**src/rtl/countdown_seq_ctrl_if.sv**
```systemverilog
// countdown_seq_ctrl_if
//   Pushbutton, switch and display bundle for countdown_seq_ctrl.
//   Signals:
//     btnR  - asynchronous "advance" pushbutton (raw, unsynchronized)
//     sw    - 8-bit countdown start value
//     an    - active-low digit anodes (registered in the controller)
//     seg   - active-low segments {g,f,e,d,c,b,a} (registered in the controller)
//     led   - 16 status LEDs (registered in the controller)
//   Modports:
//     master - the board / stimulus side (drives btnR and sw)
//     slave  - the controller side (drives an, seg and led)
interface countdown_seq_ctrl_if;
  logic        btnR;
  logic [7:0]  sw;
  logic [3:0]  an;
  logic [6:0]  seg;
  logic [15:0] led;

  modport master (output btnR, output sw, input an, input seg, input led);
  modport slave  (input btnR, input sw, output an, output seg, output led);
endinterface

```
**src/rtl/countdown_seq_ctrl.sv**
```systemverilog
// countdown_seq_ctrl
//   Pushbutton-driven countdown sequencer with a 4-digit multiplexed
//   seven-segment display and status LEDs.
//   Every press of btnR advances IDLE -> SETVAL -> DISP -> COUNT. From COUNT
//   a press pauses (back to DISP) and reaching zero ends in DONE. A press in
//   DONE clears the value and returns to IDLE.
//   Parameters:
//     TICK_DIV - clk cycles per countdown decrement (>= 2)
//     SCAN_DIV - clk cycles per display digit advance (>= 2)
//   Ports:
//     clk  - system clock, rising edge
//     btnL - asynchronous active-high reset
//     bus  - countdown_seq_ctrl_if.slave (btnR, sw in; an, seg, led out)
//   Build option:
//     CSC_DEBOUNCE_EN - when defined, the synchronized button must be stable
//                       for 16 cycles before its filtered level changes.
module countdown_seq_ctrl #(
  parameter int TICK_DIV = 100000000,
  parameter int SCAN_DIV = 100000
) (
  input logic                  clk,
  input logic                  btnL,
  countdown_seq_ctrl_if.slave  bus
);

  localparam int TICK_W = (TICK_DIV > 2) ? $clog2(TICK_DIV) : 1;
  localparam int SCAN_W = (SCAN_DIV > 2) ? $clog2(SCAN_DIV) : 1;

  typedef enum logic [2:0] {
    IDLE   = 3'd0,
    SETVAL = 3'd1,
    DISP   = 3'd2,
    COUNT  = 3'd3,
    DONE   = 3'd4
  } state_t;

  // Active-low hex glyphs, bit order {g,f,e,d,c,b,a}.
  function automatic logic [6:0] hex7(input logic [3:0] n);
    logic [6:0] s;
    case (n)
      4'h0: s = 7'h40;
      4'h1: s = 7'h79;
      4'h2: s = 7'h24;
      4'h3: s = 7'h30;
      4'h4: s = 7'h19;
      4'h5: s = 7'h12;
      4'h6: s = 7'h02;
      4'h7: s = 7'h78;
      4'h8: s = 7'h00;
      4'h9: s = 7'h10;
      4'hA: s = 7'h08;
      4'hB: s = 7'h03;
      4'hC: s = 7'h46;
      4'hD: s = 7'h21;
      4'hE: s = 7'h06;
      default: s = 7'h0E;
    endcase
    return s;
  endfunction

  function automatic logic [6:0] digit_seg(input logic [1:0] d, input logic [7:0] v,
                                           input state_t st);
    logic [6:0] s;
    case (d)
      2'd0:    s = hex7(v[3:0]);
      2'd1:    s = hex7(v[7:4]);
      2'd2:    s = 7'h7F;
      default: s = hex7({1'b0, st});
    endcase
    return s;
  endfunction

  function automatic logic [15:0] led_word(input state_t st, input logic [7:0] v);
    logic [4:0] oh;
    oh = 5'b00001 << st;
    if (st == DONE) return 16'hFFFF;
    return {3'b000, oh, v};
  endfunction

  // ---- Stage p0/p1: two-flop synchronizer; p2: previous filtered level ----
  logic btnr_p0, btnr_p1, btnr_p2;
  // rel_p0/rel_p1 mark when btnr_p1 holds a real sample taken after reset.
  logic rel_p0, rel_p1;
  // Armed only once the button has been seen released after reset, so a
  // button held through reset release cannot produce a press.
  logic armed;
  logic lvl;
  logic press;

  always_ff @(posedge clk or posedge btnL) begin
    if (btnL) begin
      btnr_p0 <= 1'b0;
      btnr_p1 <= 1'b0;
      btnr_p2 <= 1'b0;
      rel_p0  <= 1'b0;
      rel_p1  <= 1'b0;
      armed   <= 1'b0;
    end else begin
      btnr_p0 <= bus.btnR;
      btnr_p1 <= btnr_p0;
      btnr_p2 <= lvl;
      rel_p0  <= 1'b1;
      rel_p1  <= rel_p0;
      armed   <= armed | (rel_p1 & ~btnr_p1);
    end
  end

`ifdef CSC_DEBOUNCE_EN
  logic [3:0] db_cnt;
  logic       db_lvl;

  // Filtered level follows the synchronizer only after 16 cycles of disagreement.
  always_ff @(posedge clk or posedge btnL) begin
    if (btnL) begin
      db_cnt <= 4'd0;
      db_lvl <= 1'b0;
    end else if (btnr_p1 == db_lvl) begin
      db_cnt <= 4'd0;
    end else if (db_cnt == 4'd15) begin
      db_lvl <= btnr_p1;
      db_cnt <= 4'd0;
    end else begin
      db_cnt <= db_cnt + 4'd1;
    end
  end

  assign lvl = db_lvl;
`else
  assign lvl = btnr_p1;
`endif

  assign press = armed & lvl & ~btnr_p2;

  // ---- Control state ----
  state_t              state, nxt_state;
  logic [7:0]          value, nxt_value;
  logic [TICK_W-1:0]   tick, nxt_tick;
  logic [SCAN_W-1:0]   scan, nxt_scan;
  logic [1:0]          digit, nxt_digit;
  logic                tick_wrap;

  logic [3:0]          an_q;
  logic [6:0]          seg_q;
  logic [15:0]         led_q;

  assign tick_wrap = (tick == TICK_W'(TICK_DIV - 1));

  always_comb begin
    nxt_state = state;
    nxt_value = value;
    nxt_tick  = tick;
    unique case (state)
      IDLE: begin
        if (press) nxt_state = SETVAL;
      end
      SETVAL: begin
        nxt_value = bus.sw;
        if (press) nxt_state = DISP;
      end
      DISP: begin
        if (press) begin
          nxt_tick  = '0;
          nxt_state = COUNT;
        end
      end
      COUNT: begin
        // Press beats a coincident tick wrap; a zero value never decrements.
        if (press) begin
          nxt_state = DISP;
        end else if (value == 8'd0) begin
          nxt_state = DONE;
        end else if (tick_wrap) begin
          nxt_tick  = '0;
          nxt_value = value - 8'd1;
          if (value == 8'd1) nxt_state = DONE;
        end else begin
          nxt_tick = tick + 1'b1;
        end
      end
      DONE: begin
        if (press) begin
          nxt_value = 8'd0;
          nxt_state = IDLE;
        end
      end
      default: nxt_state = IDLE;
    endcase
  end

  always_comb begin
    nxt_scan  = scan + 1'b1;
    nxt_digit = digit;
    if (scan == SCAN_W'(SCAN_DIV - 1)) begin
      nxt_scan  = '0;
      nxt_digit = digit + 2'd1;
    end
  end

  // ---- Register stage: outputs are built from next-state values so an,
  // seg and led line up with the state registers on the same edge ----
  always_ff @(posedge clk or posedge btnL) begin
    if (btnL) begin
      state <= IDLE;
      value <= 8'd0;
      tick  <= '0;
      scan  <= '0;
      digit <= 2'd0;
      an_q  <= 4'b1110;
      seg_q <= 7'h40;
      led_q <= 16'h0100;
    end else begin
      state <= nxt_state;
      value <= nxt_value;
      tick  <= nxt_tick;
      scan  <= nxt_scan;
      digit <= nxt_digit;
      an_q  <= ~(4'b0001 << nxt_digit);
      seg_q <= digit_seg(nxt_digit, nxt_value, nxt_state);
      led_q <= led_word(nxt_state, nxt_value);
    end
  end

  assign bus.an  = an_q;
  assign bus.seg = seg_q;
  assign bus.led = led_q;

endmodule
```
**src/flat_wrapper.sv**
```systemverilog
// flat-port wrapper written by rule: the top's interface ports become plain ports
module countdown_seq_ctrl_flat 
#(
  parameter int TICK_DIV = 100000000,
  parameter int SCAN_DIV = 100000
)
  (clk, btnL, bus_btnR, bus_sw, bus_an, bus_seg, bus_led);
  countdown_seq_ctrl_if bus_i ();
  input logic clk;
  input logic btnL;
  input wire logic [$bits(bus_i.btnR)-1:0] bus_btnR;
  input wire logic [$bits(bus_i.sw)-1:0] bus_sw;
  output wire logic [$bits(bus_i.an)-1:0] bus_an;
  output wire logic [$bits(bus_i.seg)-1:0] bus_seg;
  output wire logic [$bits(bus_i.led)-1:0] bus_led;
  assign bus_i.btnR = bus_btnR;
  assign bus_i.sw = bus_sw;
  assign bus_an = bus_i.an;
  assign bus_seg = bus_i.seg;
  assign bus_led = bus_i.led;
  countdown_seq_ctrl #(.TICK_DIV(TICK_DIV), .SCAN_DIV(SCAN_DIV)) u_core (.clk(clk), .btnL(btnL), .bus(bus_i));
endmodule
```
**config.mk**
```make
export PLATFORM = ihp-sg13g2
export DESIGN_NAME = countdown_seq_ctrl_flat
export DESIGN_NICKNAME = d
export VERILOG_FILES = /design/src/rtl/countdown_seq_ctrl_if.sv /design/src/rtl/countdown_seq_ctrl.sv /design/src/flat_wrapper.sv
export SDC_FILE = /design/constraint.sdc
export NUM_CORES = 1
export LEC_CHECK = 0
export ABC_AREA = 1
export BUFFER_PORTS_ARGS = -buffer_cell sg13g2_buf_2
export CORE_MARGIN = 20
export CORE_UTILIZATION = 30
export DETAILED_ROUTE_END_ITERATION = 6
export PLACE_DENSITY = 0.43
export SYNTH_ARGS = -nofsm -noshare
export SYNTH_HDL_FRONTEND = slang
export SYNTH_SLANG_ARGS = --single-unit
```
**constraint.sdc**
```tcl
create_clock -name clk -period 2.69 [get_ports clk]
set_clock_uncertainty 0.15 [all_clocks]
set_input_delay 0.1345 -clock clk [delete_from_list [all_inputs] [get_ports clk]]
set_output_delay 0.1345 -clock clk [all_outputs]
set_load 0.02 [all_outputs]
```
==> results of run 1 <==
[stage by stage]
stage / utilization / power, mW / instances / setup WS (ns)
floorplan: - / 2.916 / 556 / 0.7096
global placement: 0.3269 / 3.277 / 605 / 0.3888
detailed placement: 0.3269 / 3.270 / 605 / 0.4197
CTS: 0.3616 / 4.618 / 638 / 0.4108
global route: 0.3616 / 4.822 / 638 / 0.1572
finish: 0.3616 / 4.567 / 638 / 0.4459
[state kept, by name, summed over array words and instances (netlist names)]
register and count:
u_core.bus.an 4, u_core.digit 2, u_core.armed 1, u_core.rel_p1 1, u_core.state 3, u_core.tick 27
u_core.value 8, u_core.rel_p0 1, u_core.btnr_p0 1, u_core.btnr_p2 1, u_core.btnr_p1 1, u_core.scan 17
u_core.bus.seg 7, u_core.bus.led 12
[what timing repair did]
| item | 4_1_cts | 5_1_grt |
|---|---|---|
| resized for setup | 0 | 0 |
| hold endpoints to repair | 7 | 0 |
| hold buffers | 6 | 0 |
[Yosys cell counts]
cell type        count  area, sq um
sg13g2_and2_1        1        9.072
sg13g2_nand2b_1      8        72.58
sg13g2_a221oi_1      2        29.03
sg13g2_nor3_1       17        154.2
sg13g2_nor2_2        3        32.66
sg13g2_dfrbpq_1     86         4213
sg13g2_buf_8         1        23.59
sg13g2_a21oi_1      29        263.1
sg13g2_nand2_1     124        899.9
sg13g2_o21ai_1      30        272.2
sg13g2_a21oi_2       4        58.06
sg13g2_xnor2_1      10        145.2
sg13g2_nor3_2        5        81.65
sg13g2_buf_4         1        14.52
sg13g2_a21o_1        2        25.40
sg13g2_xor2_1        2        29.03
sg13g2_nand3_1      34        308.4
sg13g2_tiehi         1        7.258
sg13g2_nand4_1      13        141.5
sg13g2_buf_1         9        65.32
sg13g2_nor2b_1      11        99.79
sg13g2_nor2b_2       2        25.40
sg13g2_nand2_2       8        87.09
sg13g2_nand2b_2      1        14.52
sg13g2_nand3b_1      7        88.91
sg13g2_nor4_1        2        21.77
sg13g2_a22oi_1       4        43.39
sg13g2_inv_2         4        29.03
sg13g2_nor2_1       57        413.7
sg13g2_inv_1        78        424.6
[final timing paths]
kind	depth (start not counted)	startpoint	endpoint
max in group asynchronous	5	btnL	u_core.bus.led[7]
min	2	btnL	u_core.scan[13]
max	12	u_core.tick[1]	u_core.tick[26]
min reg2reg	0	u_core.rel_p0	u_core.rel_p1
max reg2reg	12	u_core.tick[1]	u_core.tick[26]
min in group clk	3	bus_sw[4]	u_core.value[4]
[layer usage]
layer,global-route usage,up-vias
Metal5,0,-
Metal4,0,0
Metal3,0.08766,38
Metal2,0.1157,1626
Metal1,-,2004
[power by group through the flow]
stage	clock, mW	sequential [mW]	combinational [mW]
floorplan	0	2.18	0.739
global placement	0	2.12	1.15
detailed placement	0	2.12	1.15
CTS	1.35	2.11	1.16
global route	1.40	2.12	1.30
finish	1.32	2.11	1.14
[final cells by class]
cell class,count,share of cell area
multi-input cells,376,0.3530
inverters,82,0.04827
tie cells,1,0.0007723
flip-flops and latches,86,0.4483
repair buffers,66,0.06411
clock inverters,10,0.005793
clock buffers,17,0.07975
[cells by family after synthesis]
| logic type | synth area share |
|---|---|
| other | 0.0008967 |
| buffers and inverters | 0.06882 |
| and+or+nand+nor | 0.3029 |
| xor gates and xnor gates | 0.02152 |
| AOI/OAI and AO/OA | 0.08539 |
| DFF | 0.5205 |
==> run summary, run 1 <==
ROUTING
----------------------------------------------------------------------------
Routed length per instance                                          23.31 um
Post-route antenna net violation count                                     0
Wirelength, routed                                                  14870 um
Drc violations                                                             0
Via density per instance                                               5.749
Length of routed wiring on Metal2                                    7520 um
1st-pass router iterations                                                 4
Vias                                                                    3668
Highest routed metal layer                                            Metal4
Metal4 routed wirelength                                              155 um
Wire length on Metal3                                                7194 um
First DRT Iteration DRCs                                                 174

FINISH
----------------------------------------------------------------------------
Register Area                                                     4213 sq um
Most used cells in the layout excluding fill and tap cells      sg13g2_nand2_1 (124), sg13g2_inv_1 (88), sg13g2_dfrbpq_1 (86)
Area growth from synthesis to final layout                            16.10%
Share of layout cells above drive strength 1                          0.1285
Most common cell after layout, fill and taps aside              sg13g2_nand2_1
Post-layout net count                                                    641
Multi-input combinational cell area                               3317 sq um
Antenna Diode Count                                                        0
Fill count                                                              1717
Total non-filler cell area in the finished layout                 9397 sq um

POWER AND IR DROP
----------------------------------------------------------------------------
Combinational share of power                                           0.249
Sequential fraction of design power                                    0.462
Reported net switching power                                        1.244 mW
Peak supply drop                                                   0.01337 V
Switching share of power                                              0.2725
Internal power contribution                                         3.321 mW
Clock power share                                                      0.289
Pleak                                                                1076 nW
Power Dens Cells                                                486.0 nW/um^2

LOGIC SYNTHESIS
----------------------------------------------------------------------------
Area of the mapped netlist                                        8094 sq um
Gate Count Post-Synth                                                    556
Count of synthesis-stage warnings from yosys                               1
Syn_area_per_cell                                                14.56 sq um
Distinct cell type count after synthesis                                  30
Total of flip-flops plus latches after synthesis                          86
Sequential element share of the synthesized area                      0.5205
Net count of the mapped netlist                                          567

CRITICAL PATH
----------------------------------------------------------------------------
Critical Path AT                                                     2.28 ns
Sequence of cells on the critical path                          nand2_2 > nor3_2 > nand4_1 > nor3_2 > nand4_1 > nor3_2 > nand3_1 > nor3_2 > nand2_2 > nand2_2 > nand3_1 > nand2_1
Type of destination of the critical path                            register
Data required time of the worst path                                 2.72 ns
Worst setup path category                                         reg -> reg
Critical path's top delay family                                simple AND/OR/NAND/NOR gates
CP most frequent cell                                           sg13g2_nor3_2
Worst Path Max Fanout                                                      5
Worst setup SP type                                                 register
Flop-to-flop setup slack                                             0.45 ns
Crit path buf inv count                                                    0
Critical-path cell with the highest stage delay                 sg13g2_nand4_1
Worst path max stage delay                                           0.33 ns

GRT
----------------------------------------------------------------------------
Wire length of the first global-routing pass                        24060 um
Via count of the first global-routing pass                              3870
Global route overflow                                                      0
Pin count of the biggest net entering global routing                      17
Antenna violations before repair                                           0
Overall routing resource usage                                       0.05013

CLOCK TREE
----------------------------------------------------------------------------
Buffers from clock root to sink, at most                                   2
Number of buffers inserted during clock tree synthesis                    17
Clock root cell                                                 sg13g2_buf_8
CTS sink cnt                                                              86
Skew-Pair Late Insertion Delay                                       0.30 ns
CTS tree                                                                done
Post-CTS setup buffer count                                                0
Clock-pin slew on the worst setup and hold paths                     0.03 ns
Number of H-tree branching levels                                          4

STA
----------------------------------------------------------------------------
Min Tclk post-route                                                 2.244 ns
Final hold vios                                                            0
Pins over their fanout limit                                               1
Final number of max-transition violations                                  0
Post-route setup TNS                                                    0 ns
Worst-Margin Slew                                                  0.3474 ns
Relative slew slack                                                   0.8614
Share of the clock period used by the worst path after layout         0.8342
Min Hold Slack                                                    0.01598 ns
Setup Viol. Count Final                                                    0
Unrepaired setup endpoints after global routing                           no
Maximum frequency from static timing analysis                      445.6 MHz

FLOORPLAN
----------------------------------------------------------------------------
Floorplan die height                                                204.3 um
Tapcell Cnt                                                                0
Die area                                                         41720 sq um
Placeable core area                                              25990 sq um
Starting density of the core                                          0.3115
Floorplan row count                                                       42
Die span in x                                                       204.3 um
I/O Pins                                                                  38

OUTCOME
----------------------------------------------------------------------------
Status                                                          finished with violations
Violated checks                                                 fanout limit

PLACEMENT
----------------------------------------------------------------------------
Placed cell area                                                  8495 sq um
Sum of net half-perimeters after detailed placement                 11690 um
# port buffers                                                            37
Placer's final routability congestion estimate                        0.4935

FLOW RUN
----------------------------------------------------------------------------
Max-cap violations                                                         0

WORST HOLD PATH
----------------------------------------------------------------------------
Class of the worst hold path                                     in -> async

No activity file was read; power rests on OpenSTA's default activity.
==> run 2: changes to the inputs <==
ABC_AREA = 0   (was 1)
PLACE_DENSITY = 0.45   (was 0.43)
clock period = 2 ns   (was 2.69 ns; I/O delays follow)
==> run summary, run 2 <==
FLOORPLAN
----------------------------------------------------------------------------
Floorplan row count                                                       45   +7.1%
Floorplan die height                                                212.9 um   +4.2%
Starting density of the core                                          0.3060   -0.005505
Tapcell Cnt                                                                0   unchanged
Die span in x                                                       212.9 um   +4.2%
Placeable core area                                              29310 sq um   +13%
Die area                                                         45330 sq um   +8.6%
I/O Pins                                                                  38   unchanged

ROUTING
----------------------------------------------------------------------------
Wire length on Metal3                                                8581 um   +19%
Highest routed metal layer                                            Metal5
Drc violations                                                             0   unchanged
First DRT Iteration DRCs                                                 297   +71%
1st-pass router iterations                                                 4   unchanged
Metal4 routed wirelength                                              400 um   +160%
Wirelength, routed                                                  18680 um   +26%
Vias                                                                    4519   +23%
Via density per instance                                               6.199   +7.8%
Length of routed wiring on Metal2                                    9667 um   +29%
Post-route antenna net violation count                                     0   unchanged
Routed length per instance                                          25.62 um   +9.9%

CRITICAL PATH
----------------------------------------------------------------------------
Worst Path Max Fanout                                                      5   unchanged
Worst setup SP type                                                 register
Critical Path AT                                                     1.97 ns   -0.31 ns
Reg2reg start                                                   u_core.tick[13]
Data required time of the worst path                                 2.00 ns   -0.72 ns
Worst setup startpoint                                          u_core.tick[13]
Worst setup path category                                         reg -> reg
Type of destination of the critical path                            register

STA
----------------------------------------------------------------------------
Unrepaired setup endpoints after global routing                          yes
Min Tclk post-route                                                 1.968 ns   -0.2761 ns
Setup Viol. Count Final                                                    0   unchanged
Worst-Margin Slew                                                  0.3105 ns   -0.03688 ns
Post-route setup TNS                                                    0 ns   unchanged
Maximum frequency from static timing analysis                      508.1 MHz   +14%
Relative slew slack                                                   0.8761   +0.01471
Final hold vios                                                            1   +1
Share of the clock period used by the worst path after layout         0.9840   +0.1497
Final number of max-transition violations                                  0   unchanged
Pins over their fanout limit                                               1   unchanged
Min Hold Slack                                                  -0.004705 ns   -0.02069 ns
Final setup margin                                                0.03201 ns   -0.4139 ns

LOGIC SYNTHESIS
----------------------------------------------------------------------------
Combinational family with the most area after synthesis         simple AND/OR/NAND/NOR gates
Gate Count Post-Synth                                                    574   +3.2%
Net count of the mapped netlist                                          585   +3.2%
Synthesized-area fraction occupied by xor and xnor cells             0.03884   +0.01732
Top cell type's share of synthesized area                             0.4698   -0.05076
Distinct cell type count after synthesis                                  36   +20%
Compound-Gate Fraction of Synth Area                                  0.1165   +0.03113
Cell type with the highest aggregate area in the netlist        sg13g2_dfrbpq_1
Count of synthesis-stage warnings from yosys                               1   unchanged
Commonest cells in the synthesized netlist                      sg13g2_dfrbpq_1 (86), sg13g2_o21ai_1 (55), sg13g2_nor2_1 (46)
Syn_area_per_cell                                                15.62 sq um   +7.3%
Area of the mapped netlist                                        8969 sq um   +11%
Total of flip-flops plus latches after synthesis                          86   unchanged
Post-synthesis mux area share                                       0.004046   +0.004046
Ranking of synthesized cells by area                            sg13g2_dfrbpq_1 (47%), sg13g2_o21ai_1 (5.6%), sg13g2_nor2_1 (3.7%), sg13g2_nand2_1 (3.6%), sg13g2_and4_1 (3.4%)
Area share of and/or/nand/nor cells after synthesis                   0.2895   -0.01335
Top-count cell post-synth                                       sg13g2_dfrbpq_1
Sequential element share of the synthesized area                      0.4698   -0.05076
Top FF cell, synth                                              sg13g2_dfrbpq_1

PLACEMENT
----------------------------------------------------------------------------
Worst slack at placement                                          -0.1081 ns   -0.5278 ns
Placer's final routability congestion estimate                        0.4972   +0.75%
Placed cell area                                                  9745 sq um   +15%
Sum of net half-perimeters after detailed placement                 14500 um   +24%
# port buffers                                                            37   unchanged

CLOCK TREE
----------------------------------------------------------------------------
Number of buffers inserted during clock tree synthesis                    17   unchanged
Buffers from clock root to sink, at most                                   2   unchanged
Number of H-tree branching levels                                          4   unchanged
CTS sink cnt                                                              86   unchanged
Clock root cell                                                 sg13g2_buf_8
Clock-pin slew on the worst setup and hold paths                     0.03 ns   about the same
CTS tree                                                                done
Skew-Pair Late Insertion Delay                                       0.30 ns   about the same

FINISH
----------------------------------------------------------------------------
Share of layout cells above drive strength 1                          0.1523   +0.02374
Max reg flops                                                             27   unchanged
Area growth from synthesis to final layout                            20.98%
Top reg by flops                                                 u_core.tick
Most common cell after layout, fill and taps aside              sg13g2_buf_1
Most used cells in the layout excluding fill and tap cells      sg13g2_buf_1 (114), sg13g2_dfrbpq_1 (86), sg13g2_o21ai_1 (55), sg13g2_buf_2 (55), sg13g2_nor2_1 (45)
Post-layout net count                                                    732   +14%
Total non-filler cell area in the finished layout                10850 sq um   +15%
Antenna Diode Count                                                        0   unchanged

POWER AND IR DROP
----------------------------------------------------------------------------
Combinational share of power                                           0.305   +0.056
Switching share of power                                              0.2842   +0.01170
Pleak                                                                1210 nW   +12%
Internal power contribution                                         4.675 mW   +41%
Peak supply drop                                                   0.01404 V   +5.0%
Total chip power                                                    6.533 mW   +43%
Reported net switching power                                        1.856 mW   +49%
Power Dens Cells                                                602.1 nW/um^2   +24%
Sequential fraction of design power                                    0.426   -0.036
Clock power share                                                      0.269   -0.020

GRT
----------------------------------------------------------------------------
Global route overflow                                                      0   unchanged
Antenna violations before repair                                           0   unchanged
Pin count of the biggest net entering global routing                      17   unchanged
Overall routing resource usage                                       0.05596   +0.005833
Via count of the first global-routing pass                              4686   +21%
Wire length of the first global-routing pass                        29220 um   +21%

FLOW RUN
----------------------------------------------------------------------------
Max-cap violations                                                         0   unchanged

WORST HOLD PATH
----------------------------------------------------------------------------
Class of the worst hold path                                     in -> async

OUTCOME
----------------------------------------------------------------------------
Status                                                          finished with violations
Violated checks                                                 hold timing, fanout limit

[run 2: cell count changes after synthesis, moves of 12 or more]
cell	previous run	this run
sg13g2_a221oi_1	2	14
sg13g2_and2_1	1	21
sg13g2_and4_1	0	21
sg13g2_buf_1	9	23
sg13g2_buf_2	0	19
sg13g2_inv_1	78	32
sg13g2_nand2_1	124	44
sg13g2_nand4_1	13	27
sg13g2_o21ai_1	30	55
[run 2: final timing paths]
kind	depth (start not counted)	slack, ns	end
min	2	-0.005	u_core.value[3]
min reg2reg	0	0.04	u_core.rel_p1
max in group asynchronous	4	1.13	u_core.bus.led[6]
max	9	0.03	u_core.bus.seg[0]
max reg2reg	9	0.03	u_core.bus.seg[0]
min in group clk	0	0.04	u_core.rel_p1
[run 2: per-stage QoR]
stage,util,instances,hold WS (ns)
final,0.3702,729,-0.004705
after global placement,0.3325,682,0.03426
after floorplan,-,574,-0.01777
after global routing,0.3702,729,0.02874
after detailed placement,0.3325,682,0.03422
after CTS,0.3614,713,0.02379
[run 2: cell families after synthesis]
group                  after synthesis
multiplexers                         2
AND/OR/NAND/NOR                    269
flip-flops                          86
AO/OA/AOI/OAI                      103
buffers and inverters               89
XOR/XNOR                            24
other                                1
[run 2: layout make-up]
cell class	instances	area (sq um)
clock buffer	17	749.3
clock inverter	10	54.43
fill	1875	18460
inverter	38	230.4
multi-input combinational	398	4095
sequential	86	4213
tie	1	7.258
timing repair buffer	179	1501
[run 2: critical path: stages, from the launching register on]
cell and delay [ns]:
sg13g2_dfrbpq_1 0.18, sg13g2_and4_1 0.23, sg13g2_and4_2 0.22, sg13g2_nand4_1 0.19
sg13g2_a221oi_1 0.27, sg13g2_nor2b_2 0.17, sg13g2_nand3_1 0.12, sg13g2_buf_1 0.09
sg13g2_and2_1 0.07, sg13g2_a221oi_1 0.13
[run 2: timing repair]
item,in CTS,in global routing
hold endpoints to repair,1,0
gates cloned,0,0
gates resized for setup,3,23
endpoints found under the setup margin,7,10
hold buffers,1,0
pin swaps,2,30
setup buffers,3,17
[run 2: routing by layer]
metal   vias to the layer above  GRT usage
Metal1                     2379          -
Metal5                        -          0
Metal3                       82    0.09392
Metal2                     2056     0.1334
Metal4                        2  0.0008877
[run 2: power by group through the flow]
| stage | sequential [mW] | clock [mW] | combinational [mW] |
|---|---|---|---|
| detailed placement | 2.80 | 0 | 1.90 |
| global placement | 2.80 | 0 | 1.89 |
| CTS | 2.79 | 1.81 | 1.91 |
| finish | 2.78 | 1.76 | 1.99 |
| floorplan | 2.85 | 0 | 1.23 |
| global route | 2.81 | 1.87 | 2.20 |
